$ cat src/rtl/cu_pkg.sv
// Shared control-unit definitions: ALU instruction classes, opcodes, mux selects, FSM states.
package cu_pkg;

    typedef enum logic [2:0] {
        CLS_RIALU  = 3'b000,
        CLS_I      = 3'b001,
        CLS_S      = 3'b010,
        CLS_B      = 3'b011,
        CLS_U      = 3'b100,
        CLS_U_LUI  = 3'b101,
        CLS_J_JALR = 3'b110,
        CLS_J_JAL  = 3'b111
    } alu_class_t;

    localparam logic [6:0] OP_LOAD   = 7'b0000011;
    localparam logic [6:0] OP_STORE  = 7'b0100011;
    localparam logic [6:0] OP_OP     = 7'b0110011;
    localparam logic [6:0] OP_IMM    = 7'b0010011;
    localparam logic [6:0] OP_BRANCH = 7'b1100011;
    localparam logic [6:0] OP_JAL    = 7'b1101111;
    localparam logic [6:0] OP_JALR   = 7'b1100111;
    localparam logic [6:0] OP_LUI    = 7'b0110111;
    localparam logic [6:0] OP_AUIPC  = 7'b0010111;

    localparam logic [1:0] SRCA_PC    = 2'b00;
    localparam logic [1:0] SRCA_OLDPC = 2'b01;
    localparam logic [1:0] SRCA_RS1   = 2'b10;
    localparam logic [1:0] SRCA_ZERO  = 2'b11;

    localparam logic [1:0] SRCB_RS2  = 2'b00;
    localparam logic [1:0] SRCB_IMM  = 2'b01;
    localparam logic [1:0] SRCB_FOUR = 2'b10;

    localparam logic [1:0] RES_ALUOUT = 2'b00;
    localparam logic [1:0] RES_MEM    = 2'b01;
    localparam logic [1:0] RES_ALU    = 2'b10;
    localparam logic [1:0] RES_LINK   = 2'b11;

    localparam logic [3:0] ST_FETCH     = 4'd0;
    localparam logic [3:0] ST_DECODE    = 4'd1;
    localparam logic [3:0] ST_MEM_ADR   = 4'd2;
    localparam logic [3:0] ST_MEM_READ  = 4'd3;
    localparam logic [3:0] ST_MEM_WB    = 4'd4;
    localparam logic [3:0] ST_MEM_WRITE = 4'd5;
    localparam logic [3:0] ST_EXEC_R    = 4'd6;
    localparam logic [3:0] ST_EXEC_I    = 4'd7;
    localparam logic [3:0] ST_ALU_WB    = 4'd8;
    localparam logic [3:0] ST_BRANCH    = 4'd9;
    localparam logic [3:0] ST_JAL       = 4'd10;
    localparam logic [3:0] ST_JALR      = 4'd11;
    localparam logic [3:0] ST_JALR_WB   = 4'd12;
    localparam logic [3:0] ST_LUI       = 4'd13;
    localparam logic [3:0] ST_AUIPC     = 4'd14;
    localparam logic [3:0] ST_TRAP      = 4'd15;

endpackage

$ cat src/rtl/branch_eval.sv
// Branch condition from funct3 and ALU compare flags; purely combinational.
// legal drops for the two reserved funct3 encodings so DECODE can trap them.
module branch_eval (
    input  logic [2:0] funct3,
    input  logic       zero,
    input  logic       lt,
    input  logic       ltu,
    output logic       taken,
    output logic       legal
);

    always_comb begin
        taken = 1'b0;
        legal = 1'b1;
        case (funct3)
            3'b000:  taken = zero;
            3'b001:  taken = ~zero;
            3'b100:  taken = lt;
            3'b101:  taken = ~lt;
            3'b110:  taken = ltu;
            3'b111:  taken = ~ltu;
            default: legal = 1'b0;
        endcase
    end

endmodule

$ cat src/rtl/multicycle_controller.sv
// Multi-cycle RV32I control FSM: Moore-decoded datapath controls, memory strobes gated by mem_ready.
// Outputs are forced low combinationally while rst is high, including an in-flight mem_req.
module multicycle_controller
    import cu_pkg::*;
#(
    parameter int unsigned ALUOP_WIDTH = 3,
    parameter int unsigned OP_WIDTH    = 7,
    parameter int unsigned F3_WIDTH    = 3,
    parameter int unsigned CNT_WIDTH   = 32
) (
    input  logic                   clk,
    input  logic                   rst,
    input  logic [OP_WIDTH-1:0]    op,
    input  logic [F3_WIDTH-1:0]    funct3,
    input  logic                   zero,
    input  logic                   lt,
    input  logic                   ltu,
    input  logic                   mem_ready,
    output logic                   mem_req,
    output logic                   mem_write,
    output logic                   adr_src,
    output logic                   ir_write,
    output logic                   pc_write,
    output logic                   reg_write,
    output logic [1:0]             alu_src_a,
    output logic [1:0]             alu_src_b,
    output logic [1:0]             result_src,
    output logic [ALUOP_WIDTH-1:0] alu_op,
    output logic                   instr_done,
    output logic                   illegal,
    output logic [CNT_WIDTH-1:0]   instret
);

    logic [3:0] state, state_nxt;
    logic       br_taken, br_legal;

    logic       mem_req_c, mem_write_c, adr_src_c, ir_write_c, pc_write_c, reg_write_c;
    logic [1:0] alu_src_a_c, alu_src_b_c, result_src_c;
    alu_class_t alu_op_c;
    logic       done_c, illegal_c;

    branch_eval u_branch_eval (
        .funct3 (funct3),
        .zero   (zero),
        .lt     (lt),
        .ltu    (ltu),
        .taken  (br_taken),
        .legal  (br_legal)
    );

    always_comb begin
        state_nxt    = state;
        mem_req_c    = 1'b0;
        mem_write_c  = 1'b0;
        adr_src_c    = 1'b0;
        ir_write_c   = 1'b0;
        pc_write_c   = 1'b0;
        reg_write_c  = 1'b0;
        alu_src_a_c  = SRCA_PC;
        alu_src_b_c  = SRCB_RS2;
        result_src_c = RES_ALUOUT;
        alu_op_c     = CLS_RIALU;
        done_c       = 1'b0;
        illegal_c    = 1'b0;
        case (state)
            ST_FETCH: begin
                mem_req_c    = 1'b1;
                alu_src_b_c  = SRCB_FOUR;
                result_src_c = RES_ALU;
                ir_write_c   = mem_ready;
                pc_write_c   = mem_ready;
                if (mem_ready) state_nxt = ST_DECODE;
            end
            ST_DECODE: begin
                case (op)
                    OP_LOAD, OP_STORE: state_nxt = ST_MEM_ADR;
                    OP_OP:             state_nxt = ST_EXEC_R;
                    OP_IMM:            state_nxt = ST_EXEC_I;
                    OP_BRANCH:         state_nxt = br_legal ? ST_BRANCH : ST_TRAP;
                    OP_JAL:            state_nxt = ST_JAL;
                    OP_JALR:           state_nxt = ST_JALR;
                    OP_LUI:            state_nxt = ST_LUI;
                    OP_AUIPC:          state_nxt = ST_AUIPC;
                    default:           state_nxt = ST_TRAP;
                endcase
            end
            ST_MEM_ADR: begin
                alu_src_a_c = SRCA_RS1;
                alu_src_b_c = SRCB_IMM;
                alu_op_c    = (op == OP_STORE) ? CLS_S : CLS_I;
                state_nxt   = (op == OP_STORE) ? ST_MEM_WRITE : ST_MEM_READ;
            end
            ST_MEM_READ: begin
                mem_req_c = 1'b1;
                adr_src_c = 1'b1;
                if (mem_ready) state_nxt = ST_MEM_WB;
            end
            ST_MEM_WB: begin
                result_src_c = RES_MEM;
                reg_write_c  = 1'b1;
                done_c       = 1'b1;
            end
            ST_MEM_WRITE: begin
                mem_req_c   = 1'b1;
                mem_write_c = 1'b1;
                adr_src_c   = 1'b1;
                done_c      = mem_ready;
            end
            ST_EXEC_R: begin
                alu_src_a_c = SRCA_RS1;
                state_nxt   = ST_ALU_WB;
            end
            ST_EXEC_I: begin
                alu_src_a_c = SRCA_RS1;
                alu_src_b_c = SRCB_IMM;
                state_nxt   = ST_ALU_WB;
            end
            ST_ALU_WB: begin
                reg_write_c = 1'b1;
                done_c      = 1'b1;
            end
            ST_BRANCH: begin
                alu_src_a_c = SRCA_RS1;
                alu_op_c    = CLS_B;
                pc_write_c  = br_taken;
                done_c      = 1'b1;
            end
            ST_JAL: begin
                alu_src_a_c = SRCA_OLDPC;
                alu_src_b_c = SRCB_IMM;
                alu_op_c    = CLS_J_JAL;
                state_nxt   = ST_JALR_WB;
            end
            ST_JALR: begin
                alu_src_a_c = SRCA_RS1;
                alu_src_b_c = SRCB_IMM;
                alu_op_c    = CLS_J_JALR;
                state_nxt   = ST_JALR_WB;
            end
            // Target already sits in ALUOut; rd gets oldPC+4 through the link path.
            ST_JALR_WB: begin
                pc_write_c   = 1'b1;
                reg_write_c  = 1'b1;
                result_src_c = RES_LINK;
                done_c       = 1'b1;
            end
            ST_LUI: begin
                alu_src_a_c = SRCA_ZERO;
                alu_src_b_c = SRCB_IMM;
                alu_op_c    = CLS_U_LUI;
                state_nxt   = ST_ALU_WB;
            end
            ST_AUIPC: begin
                alu_src_a_c = SRCA_OLDPC;
                alu_src_b_c = SRCB_IMM;
                alu_op_c    = CLS_U;
                state_nxt   = ST_ALU_WB;
            end
            ST_TRAP: illegal_c = 1'b1;
            default: state_nxt = ST_FETCH;
        endcase
        if (done_c) state_nxt = ST_FETCH;
    end

    always_ff @(posedge clk or posedge rst) begin
        if (rst) begin
            state   <= ST_FETCH;
            instret <= '0;
        end else begin
            state <= state_nxt;
            if (done_c) instret <= instret + CNT_WIDTH'(1);
        end
    end

    assign mem_req    = mem_req_c   & ~rst;
    assign mem_write  = mem_write_c & ~rst;
    assign adr_src    = adr_src_c   & ~rst;
    assign ir_write   = ir_write_c  & ~rst;
    assign pc_write   = pc_write_c  & ~rst;
    assign reg_write  = reg_write_c & ~rst;
    assign alu_src_a  = rst ? 2'b00 : alu_src_a_c;
    assign alu_src_b  = rst ? 2'b00 : alu_src_b_c;
    assign result_src = rst ? 2'b00 : result_src_c;
    assign alu_op     = rst ? '0 : ALUOP_WIDTH'(alu_op_c);
    assign instr_done = done_c    & ~rst;
    assign illegal    = illegal_c & ~rst;

endmodule
$ cat config.mk
export PLATFORM = asap7
export DESIGN_NAME = multicycle_controller
export DESIGN_NICKNAME = d
export VERILOG_FILES = /design/src/rtl/cu_pkg.sv /design/src/rtl/branch_eval.sv /design/src/rtl/multicycle_controller.sv
export SDC_FILE = /design/constraint.sdc
export NUM_CORES = 1
export LEC_CHECK = 0
export BUFFER_PORTS_ARGS = -buffer_cell BUFx4_ASAP7_75t_R
export CAP_MARGIN = 20
export CORE_MARGIN = 1
export CORE_UTILIZATION = 59
export CORNER = TC
export CTS_CLUSTER_DIAMETER = 25
export DETAILED_ROUTE_END_ITERATION = 16
export PLACE_DENSITY = 0.87
export REMOVE_ABC_BUFFERS = 1
export SYNTH_ARGS = -nofsm -noshare
export SYNTH_HDL_FRONTEND = slang
export SYNTH_SLANG_ARGS = --single-unit
$ cat constraint.sdc
# times in ps, capacitances in fF
create_clock -name clk -period 765 [get_ports clk]
set_input_delay 76.5 -clock clk [delete_from_list [all_inputs] [get_ports clk]]
set_output_delay 76.5 -clock clk [all_outputs]
set_load 2 [all_outputs]
==> impl_metrics.tcl, run 1 <==
set metrics [dict create \
    rows 28 \
    top_level_ports 65 \
    cts_sinks 36 \
    multi_input_gate_area_in_the_final_layout_sq_um 19.0 \
    synth-async-reset-ratio 1.00 \
    critical_path_arrival_ps 345 \
    detailedRoute.firstIterationViolations 68 \
    nFillCells 317 \
    nets 378 \
    total_die_area_sq_um 95.1 \
    class_of_the_most_critical_setup_path "flip-flop to primary output" \
    grt-ovfl-total 0 \
    area_of_the_mapped_netlist_sq_um 35.4 \
    syn_inst 263 \
    die-width_um 9.75 \
    run_status "complete, no violations" \
    io_buffers 64 \
    gpl.final_weighted_congestion 0.546 \
    cts_tree "built" \
    minimum_clock_period_ps 421 \
    clkLatencyLatePin_ps 54 \
    htreeDepth 2 \
    max_slew.worst_pin.slew_ps 109 \
    fin_setup_tns_ps 0 \
    slack_of_the_worst_reg_to_reg_path_ps 384 \
    areaGrowthSynthToFinish_pct 28.2 \
    max_cap_viol_count 0 \
    rsz0062_at_grt "false" \
    vias 2795 \
    post_cts_setup_buffer_count 0 \
    detail_route.vias_per_cell 6.67 \
    chipHeight_um 9.75 \
    worstPathRequired_ps 689 \
    irDropWorstVdd_mv 1.47 \
    synth_seq_area_share 0.385 \
    detail-route-antenna-nets 0 \
    grt_start_max_net_pins 30 \
    finClkSkew_ps 5.09 \
    slew_violations 0 \
    detail_route.wl_per_cell_um 1.70 \
    core_outline_area_sq_um 58.4 \
    total_leakage_power_uw 0.0386 \
    clk_pin_slew_worst_paths_ps 37 \
    ff2ff_path_depth 5 \
    track_usage 0.0925 \
    synth_area_per_cell_sq_um 0.135 \
    diodes 0 \
    timing.final.hold_violations 0 \
    route.detailed.drc 0 \
    clock.fmax_mhz 2370 \
    max-clock-path-buffers 2 \
    dp_hpwl_um 564 \
    number_of_global_route_vias_before_repair 2578 \
    dr.pass1.iters 2 \
    drive_gt1_frac 0.369 \
    total_power_uw 235 \
    ys.flop_type "DFFASRHQNx1_ASAP7_75t_R" \
    power.density_nw_per_um2 5180 \
    cts_root_buf "BUFx2_ASAP7_75t_R" \
    cts.hold.buffers_added 0 \
    cts_resized 0 \
    initial_utilization 0.607 \
    netlist-cell-type-count 30 \
    cp-end-kind "primary output" \
    sequential_cell_area_sq_um 13.6 \
    drt_wl_total_um 711 \
    crit_path_start_kind "flip-flop" \
    timing.slew.headroom 0.660 \
    finalSetupViolCount 0 \
    yosysWarningCount 1 \
    final.period_utilization 0.551 \
    numCtsBuffers 5 \
    worst-path-max-fanout 13 \
    hold_class "primary input to async pin" \
    global_route_wire_length_before_repair_mm 1.18 \
    postSynthRegisterBits 36 \
]
## cell type report
class | count | area share
tie cells | 36 | 0.0346
multi-input cells | 170 | 0.418
flip-flops and latches | 36 | 0.300
well taps | 56 | 0.0359
repair buffers | 65 | 0.146
clock inverters | 1 | 0.00225
clock buffers | 7 | 0.0170
inverters | 48 | 0.0462
## Yosys cell counts, types with 4 or more instances
cell | count | share of area
BUFx2_ASAP7_75t_R | 7 | 0.014
OA21x2_ASAP7_75t_R | 7 | 0.020
XNOR2x2_ASAP7_75t_R | 27 | 0.12
NAND2x1_ASAP7_75t_R | 7 | 0.017
OR5x1_ASAP7_75t_R | 7 | 0.023
DFFASRHQNx1_ASAP7_75t_R | 36 | 0.39
AO21x1_ASAP7_75t_R | 15 | 0.037
AOI21x1_ASAP7_75t_R | 4 | 0.013
OR4x1_ASAP7_75t_R | 17 | 0.049
NOR2x1_ASAP7_75t_R | 8 | 0.020
XNOR2x1_ASAP7_75t_R | 4 | 0.020
AND2x2_ASAP7_75t_R | 13 | 0.032
AND3x1_ASAP7_75t_R | 12 | 0.030
OR3x1_ASAP7_75t_R | 19 | 0.047
INVx1_ASAP7_75t_R | 48 | 0.059
AOI211x1_ASAP7_75t_R | 4 | 0.020
OR2x2_ASAP7_75t_R | 7 | 0.017
## sequential cells by signal, indices dropped and copies added, names as in the netlist
signal	cells
state	4
instret	32
## routing by layer
metal | global-route usage | routed length, um | up-vias
M1 | - | - | 1041
M2 | 0.205 | 230 | 1465
M3 | 0.183 | 359 | 254
M4 | 0.0342 | 99 | 35
M5 | 0.0299 | 22 | 0
M6 | 0 | 0 | 0
M7 | 0 | 0 | -
## stage by stage
step / area, sq um / cells / worst slack (ps) / util / hold WS, ps
3_3_place_gp: 44.6 / 411 / 400 / 0.763 / 71.7
3_5_place_dp: 44.6 / 411 / 393 / 0.763 / 72.5
4_1_cts: 45.4 / 419 / 345 / 0.778 / 53.3
2_1_floorplan: 36.3 / 290 / 394 / - / 76.4
5_1_grt: 45.4 / 419 / 331 / 0.778 / 54.3
6_report: 45.4 / 419 / 344 / 0.778 / 53.3
## report_power, final
group	switching [uW]	internal [uW]	total, uW
logic	58.0	65.7	124
registers	18.0	55.1	73.1
clock network	20.0	18.4	38.4
total	96.0	139	235
## cells in the final DEF, fill, tap and decap left out, types with 8 or more instances in the layout
cell | netlist | layout
XNOR2x2_ASAP7_75t_R | 27 | 27
OR3x1_ASAP7_75t_R | 19 | 19
AND2x2_ASAP7_75t_R | 13 | 13
AO21x1_ASAP7_75t_R | 15 | 15
AND3x1_ASAP7_75t_R | 12 | 12
OR4x1_ASAP7_75t_R | 17 | 17
INVx1_ASAP7_75t_R | 48 | 48
BUFx4_ASAP7_75t_R | 0 | 64
DFFASRHQNx1_ASAP7_75t_R | 36 | 36
TIEHIx1_ASAP7_75t_R | 1 | 36
NOR2x1_ASAP7_75t_R | 8 | 8
## cell families after synthesis
logic type | synth area share
compound gates | 0.122
xor+xnor | 0.155
buf+inv | 0.0777
flops | 0.385
other cells | 0.00123
simple gates | 0.258
## path summary, 6_finish.rpt
kind	end	start
max	pc_write	state[0]
min in group clk	state[0]	op[2]
max reg2reg	instret[26]	state[1]
min reg2reg	instret[26]	instret[26]
max in group asynchronous	instret[13]	rst
min	state[0]	rst
## critical path: stages, from the launching register on
cell                     delay (ps)
DFFASRHQNx1_ASAP7_75t_R         105
INVx1_ASAP7_75t_R                63
AND2x2_ASAP7_75t_R               37
AND4x1_ASAP7_75t_R               32
AO22x1_ASAP7_75t_R               25
BUFx4_ASAP7_75t_R                26
No activity file was read; power rests on OpenSTA's default activity.
==> run 2: changes to the inputs <==
--- a/config.mk
+++ b/config.mk
@@ -8,11 +8,11 @@
 export BUFFER_PORTS_ARGS = -buffer_cell BUFx4_ASAP7_75t_R
 export CAP_MARGIN = 20
 export CORE_MARGIN = 1
-export CORE_UTILIZATION = 59
+export CORE_UTILIZATION = 50
 export CORNER = TC
 export CTS_CLUSTER_DIAMETER = 25
 export DETAILED_ROUTE_END_ITERATION = 16
-export PLACE_DENSITY = 0.87
+export PLACE_DENSITY = 0.79
 export REMOVE_ABC_BUFFERS = 1
 export SYNTH_ARGS = -nofsm -noshare
 export SYNTH_HDL_FRONTEND = slang
==> constraint.sdc (replaced) <==
# times in ps, capacitances in fF
create_clock -name clk -period 350 [get_ports clk]
set_input_delay 35 -clock clk [delete_from_list [all_inputs] [get_ports clk]]
set_output_delay 35 -clock clk [all_outputs]
set_load 2 [all_outputs]
==> run 2 against run 1 <==
Effect of this change:
- critical path depth up 1
- register-to-register slack got worse by 360 ps
- sequential power increased by 90%
- die area grew 14%
- utilization down 9.5 points
- clock skew rose by 0.70 ps
- global-route usage fell by 0.92 points
- sequential share of layout area down 0.59 points
- flip-flop and latch count did not move
- via count down 3.1%
- largest cell class unchanged
- largest power group unchanged
==> impl_metrics.tcl, run 2 (synthesis gave the netlist of run 1 again) <==
set metrics [dict create \
    run_status "complete, no violations" \
    max_slew.worst_pin.slew_ps 101 \
    clkLatencyLatePin_ps 54 \
    detail_route.vias_per_cell 6.25 \
    final_cells 433 \
    class_of_the_most_critical_setup_path "flip-flop to primary output" \
    worst_r2r_startpoint "instret[5]" \
    post_cts_setup_buffer_count 0 \
    worstPathRequired_ps 315 \
    initial_utilization 0.523 \
    track_usage 0.0834 \
    finalSetupViolCount 0 \
    dr.pass1.iters 3 \
    crit_slowest_cell "DFFASRHQNx1_ASAP7_75t_R" \
    slew_violations 0 \
    total_die_area_sq_um 109 \
    cp-end-kind "primary output" \
    core_outline_area_sq_um 67.8 \
    cts_tree "built" \
    number_of_global_route_vias_before_repair 2560 \
    timing.final.hold_violations 0 \
    fin_worst_hold_slack_ps 17.6 \
    max-clock-path-buffers 2 \
    irDropWorstVdd_mv 2.97 \
    clk_pin_slew_worst_paths_ps 36 \
    rows 30 \
    grt-ovfl-total 0 \
    vias 2708 \
    path_cells "BUFx3 -> INVx2 -> AND2x2 -> AND4x1 -> AO22x1 -> BUFx4" \
    regMostFlops "instret" \
    htreeDepth 2 \
    fin_setup_tns_ps 0 \
    drt_wl_total_um 717 \
    route.detailed.drc 0 \
    regToRegEndpoint "instret[26]" \
    timing.critical_path.slowest_cell_delay_ps 72 \
    clock.fmax_mhz 2960 \
    worst-path-max-fanout 12 \
    ff2ff_path_depth 5 \
    critical_path_arrival_ps 303 \
    total_leakage_power_uw 0.0397 \
    final.period_utilization 0.966 \
    io_buffers 64 \
    max_cap_viol_count 0 \
    detailedRoute.firstIterationViolations 119 \
    mostFrequentLayoutCells "64 x BUFx4_ASAP7_75t_R, 47 x INVx1_ASAP7_75t_R, 36 x DFFASRHQNx1_ASAP7_75t_R, 36 x TIEHIx1_ASAP7_75t_R, 27 x XNOR2x2_ASAP7_75t_R" \
    cts_sinks 36 \
    dp_hpwl_um 575 \
    timing.slew.headroom 0.684 \
    global_route_wire_length_before_repair_mm 1.20 \
    numCtsBuffers 5 \
    crit_path_start_kind "flip-flop" \
    slack_of_the_worst_reg_to_reg_path_ps 23 \
    finClkSkew_ps 5.80 \
    drive_gt1_frac 0.389 \
    areaGrowthSynthToFinish_pct 30.8 \
    largest_register_ffs 32 \
    kind_of_cell_adding_the_most_delay_to_the_critical_path "buffers and inverters" \
    minimum_clock_period_ps 338 \
    rsz0062_at_grt "false" \
    grt_start_max_net_pins 35 \
    chipHeight_um 10.4 \
    nets 388 \
    gpl.final_weighted_congestion 0.547 \
    nFillCells 362 \
    die-width_um 10.4 \
    diodes 0 \
    largest_registers "instret x32, state x4" \
    power.density_nw_per_um2 11400 \
    hold_class "primary input to async pin" \
    crit_buf_inv 3 \
    detail_route.wl_per_cell_um 1.66 \
    top_level_ports 65 \
    layout.cells.most_common "BUFx4_ASAP7_75t_R" \
    detail-route-antenna-nets 0 \
    finish.utilization 0.684 \
    cts_root_buf "BUFx2_ASAP7_75t_R" \
    total_power_uw 526 \
    numPlacedInstances 424 \
]
run 2: report_power, final:
| group | switching (uW) | internal, uW | leakage (uW) |
|---|---|---|---|
| logic | 153 | 161 | 0.0331 |
| registers | 19.2 | 120 | 0.00577 |
| clock network | 43.4 | 29.1 | 0.000827 |
| total | 215 | 311 | 0.0397 |
run 2: final cells by class:
class | count | area, sq um | share of cell area
clock buffer | 6 | 0.569 | 0.0123
multi-input combinational | 170 | 19.0 | 0.410
tap | 60 | 1.75 | 0.0377
timing repair buffer | 75 | 7.54 | 0.163
sequential | 36 | 13.6 | 0.294
tie | 36 | 1.57 | 0.0340
clock inverter | 2 | 0.160 | 0.00346
inverter | 48 | 2.11 | 0.0456
run 2: worst max-delay path by stage:
stage                         endpoint  startpoint  cells past startpoint  slack (ps)
after floorplan            instret[26]    state[2]                      5        -0.3
after global placement     instret[26]  instret[5]                      5          34
after detailed placement   instret[26]  instret[5]                      5          28
after CTS                 alu_src_b[0]    state[2]                      7          10
after global routing          pc_write    state[0]                      6           2
final                         pc_write    state[0]                      6          12
run 2: stage by stage:
| step | instance area [sq um] | setup slack [ps] |
|---|---|---|
| after detailed placement | 45.5 | 28.4 |
| after floorplan | 36.3 | -0.327 |
| final | 46.3 | 11.9 |
| after global placement | 45.5 | 34.0 |
| after global routing | 46.3 | 1.99 |
| after CTS | 46.2 | 9.66 |
run 2: metal layers:
metal	wire [um]	GRT usage
M6	0	0
M5	18	0.0208
M2	243	0.178
M7	0	0
M4	95	0.0395
M3	359	0.169
run 2: tightest hold or removal path, cell delays in order:
cell               delay, ps
BUFx2_ASAP7_75t_R         15
BUFx4_ASAP7_75t_R         28
INVx1_ASAP7_75t_R         31
run 2: repair_timing:
item / CTS / global route
hold endpoints to repair: 0 / 2
hold buffers: 0 / 1
gates resized for setup: 1 / 2
gates cloned: 0 / 0
pin swaps: 0 / 0
setup endpoints to repair: 1 / 1
==> run 3: changes to the inputs <==
--- a/config.mk
+++ b/config.mk
@@ -16,4 +16,6 @@
 export REMOVE_ABC_BUFFERS = 1
 export SYNTH_ARGS = -nofsm -noshare
 export SYNTH_HDL_FRONTEND = slang
+export SYNTH_HIERARCHICAL = 1
+export SYNTH_MINIMUM_KEEP_SIZE = 0
 export SYNTH_SLANG_ARGS = --single-unit
==> run 3 against run 2 <==
Effect of this change:
- synthesized area is 0.49% higher
- maximum frequency down 0.17%
- combinational power is 3% lower
- worst setup slack worse by 0.58 ps
- flip-flop and latch count unchanged
- wire length down 0.28%
- global-route usage down 0.20 points
- cell count increased by 0.92%
- highest routed layer unchanged
- power shrank 3.8%
- via count rose by 5.6%
- utilization rose by 0.28 points
==> impl_metrics.tcl, run 3 <==
set metrics [dict create \
    gpl.final_weighted_congestion 0.538 \
    proportion_of_total_power_due_to_net_switching 0.400 \
    total_leakage_power_uw 0.0408 \
    detail_route.vias_per_cell 6.54 \
    route.m3.wl_um 352 \
    detail-route-antenna-nets 0 \
    finalSetupViolCount 0 \
    netlist-cell-type-count 32 \
    combinationalPowerShare 0.602 \
    wl_m2_um 251 \
    chipHeight_um 10.4 \
    regMostFlops "instret" \
    track_usage 0.0813 \
    cts.hold.buffers_added 0 \
    cp-end-kind "primary output" \
    finClkSkew_ps 5.40 \
    die-width_um 10.4 \
    minimum_clock_period_ps 339 \
    slack_of_the_worst_reg_to_reg_path_ps 11 \
    synth-async-reset-ratio 1.00 \
    mostFrequentLayoutCells "64 x BUFx4_ASAP7_75t_R, 46 x INVx1_ASAP7_75t_R, 36 x DFFASRHQNx1_ASAP7_75t_R, 36 x TIEHIx1_ASAP7_75t_R, 24 x XNOR2x2_ASAP7_75t_R" \
    global_route_wire_length_before_repair_mm 1.18 \
    synth_area_per_cell_sq_um 0.134 \
    worst-path-max-fanout 15 \
    post-synth-top-area-cell "DFFASRHQNx1_ASAP7_75t_R" \
    p_switching_uw 203 \
    drive_gt1_frac 0.393 \
    place_ws_ps 18.4 \
    rsz0062_at_grt "false" \
    clkLatencyLatePin_ps 52 \
    io_buffers 64 \
    worst_r2r_startpoint "instret[8]" \
    crit_path_start_kind "flip-flop" \
    cts_tree "built" \
    initial_utilization 0.525 \
    slew_violations 0 \
    power.share.sequential 0.262 \
    nets 392 \
    postSynthRegisterBits 36 \
    detailedRoute.firstIterationViolations 117 \
    worstPathRequired_ps 315 \
    class_of_the_most_critical_setup_path "flip-flop to primary output" \
    max_cap_viol_count 0 \
    top_level_ports 65 \
    max_slew.worst_pin.slew_ps 79.1 \
    total_die_area_sq_um 109 \
    clk_pin_slew_worst_paths_ps 34 \
    layout.cells.most_common "BUFx4_ASAP7_75t_R" \
    route.detailed.drc 0 \
    m4WireLength_um 92 \
    run_status "complete, no violations" \
    clock.fmax_mhz 2950 \
    ys_top_cells_by_count "46 x INVx1_ASAP7_75t_R, 36 x DFFASRHQNx1_ASAP7_75t_R, 24 x XNOR2x2_ASAP7_75t_R, 19 x OR3x1_ASAP7_75t_R, 17 x OR4x1_ASAP7_75t_R" \
    regToRegEndpoint "instret[26]" \
    nFillCells 388 \
    dp_hpwl_um 576 \
    largest_registers "instret x32, state x4" \
    core_outline_area_sq_um 67.8 \
    area_of_the_mapped_netlist_sq_um 35.6 \
    timing.final.hold_violations 0 \
    final_cells 437 \
    critical_path_arrival_ps 304 \
    detail_route.wl_per_cell_um 1.64 \
    syn_inst 265 \
    grt_start_max_net_pins 26 \
    rows 30 \
    cts_sinks 36 \
    power.density_nw_per_um2 10900 \
    cts_root_buf "BUFx2_ASAP7_75t_R" \
    max-clock-path-buffers 2 \
    internal_power_uw 303 \
    ys.flop_type "DFFASRHQNx1_ASAP7_75t_R" \
    areaGrowthSynthToFinish_pct 30.7 \
    numPlacedInstances 428 \
    largest_register_ffs 32 \
    postLayoutCellArea_sq_um 46.5 \
    ff2ff_path_depth 6 \
    yosysWarningCount 33 \
    number_of_global_route_vias_before_repair 2611 \
    drt_wl_total_um 715 \
    netlist.area_leader.share 0.383 \
    dr.pass1.iters 2 \
    htreeDepth 2 \
    numCtsBuffers 5 \
    grt-ovfl-total 0 \
    vias 2859 \
    final.period_utilization 0.968 \
    diodes 0 \
    timing.slew.headroom 0.753 \
    placed_cell_area_sq_um 45.7 \
    synth_seq_area_share 0.383 \
    synth.most_common_cell "INVx1_ASAP7_75t_R" \
    hold_class "primary input to async pin" \
    worst_slack_ps 11.3 \
    post_synth_main_area_contributors "DFFASRHQNx1_ASAP7_75t_R 38%, XNOR2x2_ASAP7_75t_R 11%, INVx1_ASAP7_75t_R 5.6%, OR4x1_ASAP7_75t_R 4.9%, OR3x1_ASAP7_75t_R 4.7%" \
    irDropWorstVdd_mv 3.21 \
    power.clock.fraction 0.136 \
]
run 3: cells by family (layout without fill, tap and decap cells):
| family | Yosys count | in the layout | share of synthesized area |
|---|---|---|---|
| AOI/OAI and AO/OA | 41 | 41 | 0.129 |
| xor gates and xnor gates | 30 | 30 | 0.137 |
| buffers and inverters | 58 | 135 | 0.0868 |
| DFF | 36 | 36 | 0.383 |
| other | 1 | 36 | 0.00123 |
| and+or+nand+nor | 99 | 99 | 0.263 |
run 3: what timing repair did:
action	in CTS	in global routing
setup endpoints to repair	0	2
setup buffers	0	1
gates resized for setup	0	1
run 3: worst max-delay path by stage:
stage | to | start | cells after the start | slack, ps
after global placement | instret[26] | instret[8] | 6 | 24
final | pc_write | state[0] | 6 | 11
after detailed placement | instret[27] | instret[8] | 6 | 18
after CTS | alu_src_b[0] | state[2] | 7 | 8
after floorplan | instret[28] | state[2] | 5 | -26
after global routing | pc_write | state[0] | 6 | 1
run 3: power by group through the flow:
stage / sequential (uW) / combinational, uW / clock (uW)
floorplan: 158 / 181 / 0
global placement: 136 / 299 / 0
detailed placement: 137 / 300 / 0
CTS: 133 / 301 / 68.8
global route: 134 / 317 / 72.2
finish: 133 / 305 / 68.8
run 3: worst max-delay path, stage by stage (launching register included):
cell	delay, ps
DFFASRHQNx1_ASAP7_75t_R	69
BUFx3_ASAP7_75t_R	37
NAND2x1_ASAP7_75t_R	26
NOR2x1_ASAP7_75t_R	28
AND2x2_ASAP7_75t_R	30
AO221x1_ASAP7_75t_R	31
BUFx4_ASAP7_75t_R	28
run 3: per-layer routing:
metal	track usage	share of wire	vias to the layer above
M2	0.178	0.35	1543
M1	-	-	1059
M6	0	0	0
M5	0.0241	0.027	0
M7	0	0	-
M3	0.164	0.49	228
M4	0.0316	0.13	29
run 3: metrics by stage:
step | power, uW | setup TNS (ps) | utilization | hold slack, ps
after global routing | 523 | 0 | 0.686 | 29.3
after detailed placement | 436 | 0 | 0.674 | 66.8
after CTS | 503 | 0 | 0.685 | 28.8
after global placement | 435 | 0 | 0.674 | 65.7
after floorplan | 339 | -105 | - | 69.0
final | 506 | 0 | 0.686 | 31.0
run 3: area by class of cell:
type                    count  area (sq um)  share of cell area
multi-input cells         170          18.8               0.405
clock buffers               7         0.612              0.0132
well taps                  60          1.75              0.0376
repair buffers             80          7.96               0.171
clock inverters             1        0.0875             0.00188
flip-flops and latches     36          13.6               0.293
tie cells                  36          1.57              0.0338
inverters                  47          2.07              0.0445
